$ cat src/rtl/quad_db_pkg.sv
// Shared types and constants for the quadrature input debouncer.
package quad_db_pkg;

  // Filter FSM state for one pin.
  typedef enum logic {
    DB_STABLE  = 1'b0,
    DB_PENDING = 1'b1
  } db_state_t;

  // Filter length for 1 ms at a 50 MHz system clock.
  localparam int unsigned DB_CYCLES_1MS = 50000;

endpackage

$ cat src/rtl/db_channel.sv
// One pin: two-flop synchroniser, stable-time filter FSM and edge strobe.
//
// state      | meaning
// DB_STABLE  | synchronised level matches db_q, counter idle at 0
// DB_PENDING | level differs from db_q, counting consecutive mismatching edges
module db_channel
  import quad_db_pkg::*;
#(
  parameter int unsigned DB_CYCLES = DB_CYCLES_1MS
) (
  input  logic clk,
  input  logic reset,
  input  logic pin_i,
  output logic db_o,
  output logic edge_o
);

  localparam int unsigned CNT_W = $clog2(DB_CYCLES + 1);
  // With a one-cycle filter a mismatch is accepted straight from DB_STABLE.
  localparam bit SINGLE = (DB_CYCLES == 1);
  // Count value on which the next mismatching edge completes the filter.
  localparam logic [CNT_W-1:0] CNT_LAST = CNT_W'(DB_CYCLES - 1);

  logic             s1_q, s2_q;
  db_state_t        state_q, state_d;
  logic [CNT_W-1:0] cnt_q, cnt_d;
  logic             db_q, db_d;
  logic             edge_q, edge_d;
  logic             mismatch;
  logic             flip;

  assign mismatch = (s2_q != db_q);

  // State register: synchroniser, FSM, counter, accepted level and strobe.
  always_ff @(posedge clk) begin
    if (reset) begin
      s1_q    <= 1'b1;
      s2_q    <= 1'b1;
      state_q <= DB_STABLE;
      cnt_q   <= '0;
      db_q    <= 1'b1;
      edge_q  <= 1'b0;
    end else begin
      s1_q    <= pin_i;
      s2_q    <= s1_q;
      state_q <= state_d;
      cnt_q   <= cnt_d;
      db_q    <= db_d;
      edge_q  <= edge_d;
    end
  end

  // Next-state logic: any match while pending is bounce and drops back to stable.
  always_comb begin
    state_d = state_q;
    case (state_q)
      DB_STABLE:  if (mismatch && !SINGLE) state_d = DB_PENDING;
      DB_PENDING: if (!mismatch || (cnt_q == CNT_LAST)) state_d = DB_STABLE;
      default:    state_d = DB_STABLE;
    endcase
  end

  // Output logic: counter update, level flip and strobe request.
  always_comb begin
    flip  = 1'b0;
    cnt_d = '0;
    case (state_q)
      DB_STABLE: begin
        if (mismatch) begin
          if (SINGLE) flip = 1'b1;
          else        cnt_d = CNT_W'(1);
        end
      end
      DB_PENDING: begin
        if (mismatch) begin
          if (cnt_q == CNT_LAST) flip = 1'b1;
          else                   cnt_d = cnt_q + CNT_W'(1);
        end
      end
      default: cnt_d = '0;
    endcase
    db_d   = db_q ^ flip;
    edge_d = flip;
  end

  assign db_o   = db_q;
  assign edge_o = edge_q;

endmodule

$ cat src/rtl/quad_debounce.sv
// Debounces both encoder pins and flags illegal simultaneous A/B steps.
module quad_debounce
  import quad_db_pkg::*;
#(
  parameter int unsigned DB_CYCLES = DB_CYCLES_1MS,
  parameter int unsigned ERR_W     = 8
) (
  input  logic             clk,
  input  logic             reset,
  input  logic             a,
  input  logic             b,
  output logic             a_db,
  output logic             b_db,
  output logic             a_edge,
  output logic             b_edge,
  output logic             err,
  output logic [ERR_W-1:0] err_count
);

  logic [ERR_W-1:0] err_cnt_q, err_cnt_d;

  db_channel #(.DB_CYCLES(DB_CYCLES)) u_ch_a (
    .clk    (clk),
    .reset  (reset),
    .pin_i  (a),
    .db_o   (a_db),
    .edge_o (a_edge)
  );

  db_channel #(.DB_CYCLES(DB_CYCLES)) u_ch_b (
    .clk    (clk),
    .reset  (reset),
    .pin_i  (b),
    .db_o   (b_db),
    .edge_o (b_edge)
  );

  // Both strobes together mean a skipped Gray step; downstream still sees both edges.
  assign err = a_edge & b_edge;

  // Saturating error count, held at all-ones once reached.
  always_comb begin
    err_cnt_d = err_cnt_q;
    if (err && (err_cnt_q != '1)) err_cnt_d = err_cnt_q + ERR_W'(1);
  end

  // Error counter register.
  always_ff @(posedge clk) begin
    if (reset) err_cnt_q <= '0;
    else       err_cnt_q <= err_cnt_d;
  end

  assign err_count = err_cnt_q;

endmodule

$ cat config.mk
export PLATFORM = asap7
export DESIGN_NAME = quad_debounce
export DESIGN_NICKNAME = d
export VERILOG_FILES = /design/src/rtl/quad_db_pkg.sv /design/src/rtl/db_channel.sv /design/src/rtl/quad_debounce.sv
export SDC_FILE = /design/constraint.sdc
export NUM_CORES = 1
export LEC_CHECK = 0
export BUFFER_PORTS_ARGS = -buffer_cell BUFx2_ASAP7_75t_R
export CORE_UTILIZATION = 45
export CORNER = TC
export CTS_CLUSTER_DIAMETER = 10
export DETAILED_ROUTE_END_ITERATION = 10
export PLACE_DENSITY_LB_ADDON = 0.1
export SYNTH_ARGS = -nofsm -noshare
export SYNTH_HDL_FRONTEND = slang
export SYNTH_SLANG_ARGS = --single-unit
$ cat constraint.sdc
# times in ps, capacitances in fF
create_clock -name clk -period 435 [get_ports clk]
set_input_delay 87 -clock clk [delete_from_list [all_inputs] [get_ports clk]]
set_output_delay 87 -clock clk [all_outputs]
set_load 0.5 [all_outputs]
==> impl_metrics.env, run 1 <==
export IMPL_yosysTopAreaCell="DFFHQNx1"
export IMPL_power_density_mw_per_mm2=6230
export IMPL_min_period_ps=308
export IMPL_post_cts_setup_buffers=0
export IMPL_nets=274
export IMPL_cts_tree="built"
export IMPL_grt_max_degree=16
export IMPL_ios=17
export IMPL_cts_made_buffers=5
export IMPL_die_w_um=10.7
export IMPL_cts_hold_buf=0
export IMPL_netlist_area_um2=34.0
export IMPL_gp_congestion=0.516
export IMPL_crit_chain="OR4x1 -> OR5x1 -> OA31x2 -> OA211x2"
export IMPL_yosysSeqAreaShare=0.429
export IMPL_leakagePower_nw=32.2
export IMPL_netlist_instances=259
export IMPL_grt_pass1_vias=2015
export IMPL_totalWireLength_um=488
export IMPL_maxCapViolCount=0
export IMPL_syn_nets=263
export IMPL_syn_to_final_growth_pct=9.17
export IMPL_fin_skew_ps=6.69
export IMPL_grt_ovfl_total=0
export IMPL_firstDrtPassIters=3
export IMPL_cts_resized=0
export IMPL_tightest_slew_ps=89.9
export IMPL_via_per_inst=6.43
export IMPL_cp_required_ps=492
export IMPL_vias=2142
export IMPL_die_height_um=10.7
export IMPL_crit_type="flip-flop to flip-flop"
export IMPL_min_path_type="flip-flop to flip-flop"
export IMPL_start_util=0.470
export IMPL_grt_usage=0.0562
export IMPL_ys_seq_elements=50
export IMPL_synth_ff_type="DFFHQNx1"
export IMPL_ir_drop_mv=1.92
export IMPL_synthTopCellsByCount="DFFHQNx1, INVx1, AND3x1"
export IMPL_antenna_cells=0
export IMPL_ys_async_sr_fraction=0
export IMPL_cts_max_level=2
export IMPL_tns_ps=0
export IMPL_synthTopCellsByArea="DFFHQNx1, AND3x1, OR4x1"
export IMPL_slew_violations=0
export IMPL_synth_top_area_frac=0.429
export IMPL_port_buffers=16
export IMPL_first_iter_violations=72
export IMPL_cp_arrival_ps=364
export IMPL_placementRows=31
export IMPL_rsz0062_at_grt="no"
export IMPL_synth_distinct_cells=24
export IMPL_cp_max_fo=12
export IMPL_grt_pass1_wl_um=860
export IMPL_status="finished, final reports clean"
export IMPL_antenna_left=0
export IMPL_wl_per_cell_um=1.47
export IMPL_hold_worst_slack_ps=44.4
export IMPL_clk_pin_slew_ps=46
export IMPL_fmax_mhz=3250
export IMPL_clk_latency_ps=57
export IMPL_crit_slowest_cell="OR4x1"
export IMPL_critPathMaxStageDelay_ps=76
export IMPL_die_area_um2=114
export IMPL_synth_most_common_cell="DFFHQNx1"
export IMPL_worst_setup_path_end_kind="flip-flop"
export IMPL_setup_viol=0
export IMPL_yosys_warnings=1
export IMPL_syn_area_per_cell_um2=0.131
export IMPL_period_share=0.707
export IMPL_ctsLongestPathBuffers=2
export IMPL_cts_sinks=50
export IMPL_startpoint_type="flip-flop"
export IMPL_finalHoldViolCount=0
export IMPL_drive_above_1_share=0.240
export IMPL_core_um2=72.3
export IMPL_relSlewSlack=0.719
export IMPL_dp_hpwl_um=358
export IMPL_drc=0
export IMPL_root_buffer="BUFx2"
[stage by stage]
stage	utilization	power, mW	setup WS (ps)	cell area (um2)	std cells
floorplan	-	0.146	189	34.0	259
global placement	0.498	0.146	139	36.0	325
detailed placement	0.498	0.146	136	36.0	325
CTS	0.514	0.233	129	37.1	333
global route	0.514	0.238	124	37.1	333
finish	0.514	0.231	127	37.1	333
[critical path, delay by kind of cell (launching register included)]
kind,cells,cell delay [ps]
AND/OR/NAND/NOR,2,138
AO/OA/AOI/OAI,2,89
flip-flops,1,76
[state kept, by name, summed over array words and instances, names as in the netlist]
signal,cells
u_ch_b.cnt_q,16
u_ch_a.state_q,1
u_ch_a.cnt_q,16
err_count,8
u_ch_b.edge_o,1
u_ch_b.s1_q,1
u_ch_a.s2_q,1
u_ch_a.edge_o,1
u_ch_a.s1_q,1
u_ch_b.state_q,1
u_ch_a.db_o,1
u_ch_b.db_o,1
u_ch_b.s2_q,1
[logic make-up (layout without fill, tap and decap cells)]
kind of cell,after synthesis,count (layout),synth area share
DFF,50,50,0.429
AOI/OAI and AO/OA,34,34,0.115
xor gates and xnor gates,8,8,0.0377
and+or+nand+nor,127,127,0.354
buffers and inverters,40,52,0.0647
[routing by layer]
layer  GRT usage  up-vias  wire (um)
M7             0        -          0
M6             0        0          0
M5        0.0135        0          7
M4        0.0177       11         31
M3         0.106       67        216
M2         0.137     1145        232
M1             -      919          -
[report_power, final]
part	switching (mW)	total (mW)	leakage (nW)	internal (mW)
logic	0.00201	0.00368	19.7	0.00165
registers	0.000797	0.136	10.9	0.135
clock network	0.0433	0.0915	1.50	0.0483
total	0.0461	0.231	32.2	0.185
[placed cells by master, fill, tap and decap left out]
cell type | Yosys | final
OA31x2 | 1 | 1
AND3x1 | 24 | 24
AO21x1 | 2 | 2
NOR2x1 | 8 | 8
XNOR2x2 | 5 | 5
OAI21x1 | 15 | 15
DFFHQNx1 | 50 | 50
AND5x1 | 1 | 1
NOR3x1 | 5 | 5
BUFx24 | 0 | 1
BUFx4f | 0 | 1
BUFx2 | 9 | 21
OA21x2 | 6 | 6
OR5x1 | 7 | 7
OR3x1 | 21 | 21
OA211x2 | 8 | 8
NAND2x1 | 21 | 21
OR2x2 | 11 | 11
AND2x2 | 7 | 7
OR4x1 | 20 | 20
AND4x1 | 2 | 2
INVx1 | 28 | 28
BUFx10 | 0 | 1
XOR2x2 | 3 | 3
AOI21x1 | 2 | 2
[path summary, 6_finish.rpt]
path	cells after the start	endpoint	slack, ps	start
setup / recovery	4	u_ch_a.cnt_q[14]$_SDFF_PP0_	127	u_ch_a.cnt_q[0]$_SDFF_PP0_
hold / removal	1	u_ch_b.s2_q$_SDFF_PP1_	44	u_ch_b.s1_q$_SDFF_PP1_
setup reg to reg	4	u_ch_a.cnt_q[14]$_SDFF_PP0_	127	u_ch_a.cnt_q[0]$_SDFF_PP0_
hold reg to reg	1	u_ch_b.s2_q$_SDFF_PP1_	44	u_ch_b.s1_q$_SDFF_PP1_
[final cells by class]
cell class	instances	area, um2
inverter	28	1.22
multi-input combinational	169	17.2
sequential	50	14.6
tap	62	1.81
clock buffer	8	1.12
fill	391	35.2
timing repair buffer	16	1.17
Power figures use the tool's default switching activity.
==> run 2: changes to the inputs <==
Clock period 435 ps to 260 ps, I/O delays scaled along.
==> run 2 against run 1 <==
Non-clock buffer count up 23. Critical path depth unchanged. Core utilization up 2.8 points. Maximum frequency is 21% higher. Worst setup slack worse by 120 ps. Total power increased by 68%.
==> impl_metrics.env, run 2 (same netlist as run 1, synthesis figures left out) <==
export IMPL_status="finished, final reports clean"
export IMPL_cts_made_buffers=5
export IMPL_drc=0
export IMPL_post_cts_setup_buffers=0
export IMPL_finalHoldViolCount=0
export IMPL_grt_ovfl_total=0
export IMPL_wl_m3_um=254
export IMPL_setup_ws_ps=5.04
export IMPL_slew_violations=0
export IMPL_ir_drop_mv=3.52
export IMPL_crit_slowest_cell="DFFHQNx1"
export IMPL_path_delay_family="simple AND/OR/NAND/NOR gates"
export IMPL_grt_pass1_wl_um=911
export IMPL_vias=2262
export IMPL_multi_input_area_um2=17.2
export IMPL_rsz0062_at_grt="no"
export IMPL_wl_m2_um=243
export IMPL_cp_num_cells=4
export IMPL_tightest_slew_ps=62.3
export IMPL_pre_cts_ws_ps=14.6
export IMPL_totalWireLength_um=537
export IMPL_die_w_um=10.7
export IMPL_worst_setup_path_end_kind="flip-flop"
export IMPL_r2r_cells=4
export IMPL_cts_tree="built"
export IMPL_power_density_mw_per_mm2=9930
export IMPL_hold_worst_slack_ps=8.83
export IMPL_placementRows=31
export IMPL_port_buffers=16
export IMPL_ctsLongestPathBuffers=2
export IMPL_min_path_type="input port to flip-flop"
export IMPL_wl_per_cell_um=1.51
export IMPL_syn_to_final_growth_pct=15.1
export IMPL_startpoint_type="flip-flop"
export IMPL_antenna_cells=0
export IMPL_fin_util=0.541
export IMPL_die_height_um=10.7
export IMPL_fmax_mhz=3920
export IMPL_fin_skew_ps=6.80
export IMPL_die_area_um2=114
export IMPL_cts_max_level=2
export IMPL_grt_usage=0.0605
export IMPL_final_cell_mix="DFFHQNx1, INVx1, AND3x1"
export IMPL_via_per_inst=6.35
export IMPL_crit_chain="OR4x1 -> OR5x1 -> OA31x2 -> OA211x2"
export IMPL_cts_hold_buf=0
export IMPL_drive_above_1_share=0.299
export IMPL_critPathMaxStageDelay_ps=64
export IMPL_grt_max_degree=16
export IMPL_regArea_um2=14.6
export IMPL_grt_pass1_vias=2107
export IMPL_cp_required_ps=317
export IMPL_relSlewSlack=0.805
export IMPL_layout_commonest_cell="DFFHQNx1"
export IMPL_antenna_left=0
export IMPL_clk_pin_slew_ps=46
export IMPL_cp_arrival_ps=312
export IMPL_period_share=0.981
export IMPL_cts_resized=0
export IMPL_leakagePower_nw=36.7
export IMPL_n_fill_cell=394
export IMPL_firstDrtPassIters=2
export IMPL_wl_m4_um=32
export IMPL_setup_viol=0
export IMPL_crit_type="flip-flop to flip-flop"
export IMPL_tns_ps=0
export IMPL_cts_sinks=50
export IMPL_root_buffer="BUFx2"
export IMPL_min_period_ps=255
export IMPL_gp_congestion=0.523
export IMPL_dp_hpwl_um=409
export IMPL_start_util=0.470
export IMPL_ios=17
export IMPL_cp_buffers_inverters=0
export IMPL_maxCapViolCount=0
export IMPL_first_iter_violations=45
export IMPL_core_um2=72.3
export IMPL_hold_depth=2
export IMPL_nets=297
export IMPL_cp_max_fo=12
export IMPL_clk_latency_ps=58
==> run 2: cell count changes in the layout (fill, tap and decap cells not counted), sizes merged <==
cell | before | now
BUF | 24 | 47
==> run 2: path summary, 6_finish.rpt <==
check | endpoint | slack [ps] | startpoint
worst min register to register | u_ch_b.s2_q$_SDFF_PP1_ | 44 | u_ch_b.s1_q$_SDFF_PP1_
worst min-delay path | u_ch_b.s1_q$_SDFF_PP1_ | 9 | b
worst max register to register | u_ch_a.cnt_q[10]$_SDFF_PP0_ | 5 | u_ch_a.cnt_q[3]$_SDFF_PP0_
worst max-delay path | u_ch_a.cnt_q[10]$_SDFF_PP0_ | 5 | u_ch_a.cnt_q[3]$_SDFF_PP0_
==> run 2: metrics by stage <==
stage	instances	instance area, um2	total power, mW
2_1_floorplan	259	34.0	0.244
3_3_place_gp	348	38.0	0.246
3_5_place_dp	348	38.0	0.246
4_1_cts	356	39.1	0.392
5_1_grt	356	39.1	0.399
6_report	356	39.1	0.389
==> run 2: final cells by class <==
type / count / area share
Clock buffer: 8 / 0.0287
Timing Repair Buffer: 39 / 0.0812
Multi-Input combinational cell: 169 / 0.440
Inverter: 28 / 0.0313
Sequential cell: 50 / 0.372
Tap cell: 62 / 0.0462
==> run 2: per-layer routing <==
layer | track usage | up-vias | share of wire
M4 | 0.0198 | 12 | 0.060
M5 | 0.0131 | 0 | 0.013
M2 | 0.142 | 1217 | 0.45
M3 | 0.119 | 68 | 0.47
M7 | 0 | - | 0
M6 | 0 | 0 | 0
M1 | - | 965 | -
==> run 2: worst reg2reg max path, stage by stage, from the launching register on <==
cell and delay (ps):
DFFHQNx1 64, OR4x1 45, OR5x1 55, OA31x2 42, OA211x2 49
==> run 2: power breakdown <==
group	internal, mW	switching [mW]	total [mW]
Sequential	0.226	0.00111	0.227
Clock	0.0807	0.0728	0.154
Combinational	0.00364	0.00399	0.00766
Total	0.311	0.0779	0.389
==> run 3: changes to the inputs <==
Settings changed: CELL_PAD_IN_SITES_DETAIL_PLACEMENT from default to 1, CELL_PAD_IN_SITES_GLOBAL_PLACEMENT from default to 1, CORE_UTILIZATION 45 to 43.
==> run 3 against run 2 <==
Worst hold slack got worse by 0.28 ps. Register-to-register slack improved by 3 ps. Sequential share of layout area decreased by 0.45 points. Core utilization decreased by 2.3 points. Critical path type unchanged. Largest cell class unchanged.
==> impl_metrics.env, run 3 (same netlist as run 1, synthesis figures left out) <==
export IMPL_grt_pass1_vias=2183
export IMPL_die_area_um2=119
export IMPL_cts_made_buffers=5
export IMPL_min_path_type="input port to flip-flop"
export IMPL_setup_viol=0
export IMPL_ios=17
export IMPL_drc=0
export IMPL_startpoint_type="flip-flop"
export IMPL_cts_hold_buf=0
export IMPL_hold_depth=2
export IMPL_core_um2=76.5
export IMPL_tightest_slew_ps=59.9
export IMPL_placementRows=32
export IMPL_fin_skew_ps=6.48
export IMPL_grt_usage=0.0611
export IMPL_grt_ovfl_total=0
export IMPL_cts_tree="built"
export IMPL_root_buffer="BUFx2"
export IMPL_ctsLongestPathBuffers=2
export IMPL_stdcell_area_um2=39.6
export IMPL_cp_startpoint="u_ch_a.cnt_q[3]$_SDFF_PP0_"
export IMPL_antenna_cells=0
export IMPL_dpl_cell_area_um2=38.5
export IMPL_die_height_um=10.9
export IMPL_totalWireLength_um=578
export IMPL_min_period_ps=252
export IMPL_crit_chain="OR4x1 -> OR5x1 -> OA31x2 -> OA211x2"
export IMPL_power_density_mw_per_mm2=9780
export IMPL_syn_to_final_growth_pct=16.5
export IMPL_crit_slowest_cell="DFFHQNx1"
export IMPL_r2r_start="u_ch_a.cnt_q[3]$_SDFF_PP0_"
export IMPL_worst_setup_path_end_kind="flip-flop"
export IMPL_drive_above_1_share=0.311
export IMPL_sw_frac_of_total=0.210
export IMPL_r2r_cells=4
export IMPL_clock_power_share=0.394
export IMPL_grt_pass1_wl_um=974
export IMPL_fin_util=0.518
export IMPL_leakagePower_nw=37.7
export IMPL_critPathMaxStageDelay_ps=64
export IMPL_status="finished, final reports clean"
export IMPL_cp_arrival_ps=311
export IMPL_dp_hpwl_um=442
export IMPL_via_per_inst=6.33
export IMPL_first_iter_violations=22
export IMPL_ir_drop_mv=3.61
export IMPL_wl_m4_um=24
export IMPL_start_util=0.445
export IMPL_wl_m3_um=274
export IMPL_min_from="b"
export IMPL_period_share=0.969
export IMPL_cts_max_level=2
export IMPL_clk_pin_slew_ps=49
export IMPL_intPower_mw=0.306
export IMPL_tns_ps=0
export IMPL_p_sw_mw=0.0813
export IMPL_firstDrtPassIters=4
export IMPL_layout_commonest_cell="DFFHQNx1"
export IMPL_power_frac_seq=0.586
export IMPL_grt_max_degree=17
export IMPL_cts_sinks=50
export IMPL_rsz0062_at_grt="no"
export IMPL_crit_type="flip-flop to flip-flop"
export IMPL_post_cts_setup_buffers=0
export IMPL_slew_violations=0
export IMPL_cp_max_fo=10
export IMPL_hold_worst_slack_ps=8.55
export IMPL_gp_congestion=0.532
export IMPL_cp_required_ps=319
export IMPL_finalHoldViolCount=0
export IMPL_nets=302
export IMPL_pwr_share_comb=0.020
export IMPL_cts_resized=0
export IMPL_wl_m2_um=270
export IMPL_relSlewSlack=0.813
export IMPL_wl_per_cell_um=1.59
export IMPL_vias=2299
export IMPL_clk_latency_ps=59
export IMPL_fmax_mhz=3970
export IMPL_antenna_left=0
export IMPL_port_buffers=16
export IMPL_die_w_um=10.9
export IMPL_final_cell_mix="DFFHQNx1, INVx1, BUFx3"
export IMPL_maxCapViolCount=0
[run 3: path summary, 6_finish.rpt]
| path | to | slack [ps] |
|---|---|---|
| worst min-delay path | u_ch_b.s1_q$_SDFF_PP1_ | 9 |
| worst min register to register | u_ch_a.s2_q$_SDFF_PP1_ | 45 |
| worst max-delay path | u_ch_a.cnt_q[10]$_SDFF_PP0_ | 8 |
| worst max register to register | u_ch_a.cnt_q[10]$_SDFF_PP0_ | 8 |
[run 3: cell type report]
type / instances / area (um2)
Tap cell: 64 / 1.87
Clock inverter: 1 / 0.102
Multi-Input combinational cell: 169 / 17.2
Inverter: 28 / 1.22
Sequential cell: 50 / 14.6
Timing Repair Buffer: 44 / 3.62
Clock buffer: 7 / 1.01
Fill cell: 557 / 36.9
[run 3: power by group through the flow]
stage	Combinational [mW]	Sequential, mW	Clock (mW)
global placement	0.00765	0.238	0
finish	0.00765	0.227	0.153
global route	0.00807	0.228	0.162
CTS	0.00772	0.227	0.157
detailed placement	0.00770	0.238	0
floorplan	0.00567	0.238	0
[run 3: layer usage]
metal,up-vias,track usage,share of wire
M4,13,0.0154,0.042
M2,1234,0.150,0.47
M3,77,0.117,0.47
M7,-,0,0
M1,975,-,-
M6,0,0,0
M5,0,0.0149,0.016
[run 3: critical path: cells and delay by family, from the launching register on]
family           cells  cell delay (ps)
AND/OR/NAND/NOR      2               99
AO/OA/AOI/OAI        2               88
flip-flops           1               64
[run 3: metrics by stage]
stage / total power, mW / worst slack [ps] / instances
2_1_floorplan: 0.244 / 13.6 / 259
3_3_place_gp: 0.246 / 15.4 / 355
3_5_place_dp: 0.246 / 12.9 / 355
4_1_cts: 0.392 / 8.95 / 363
5_1_grt: 0.398 / 1.61 / 363
6_report: 0.388 / 7.96 / 363
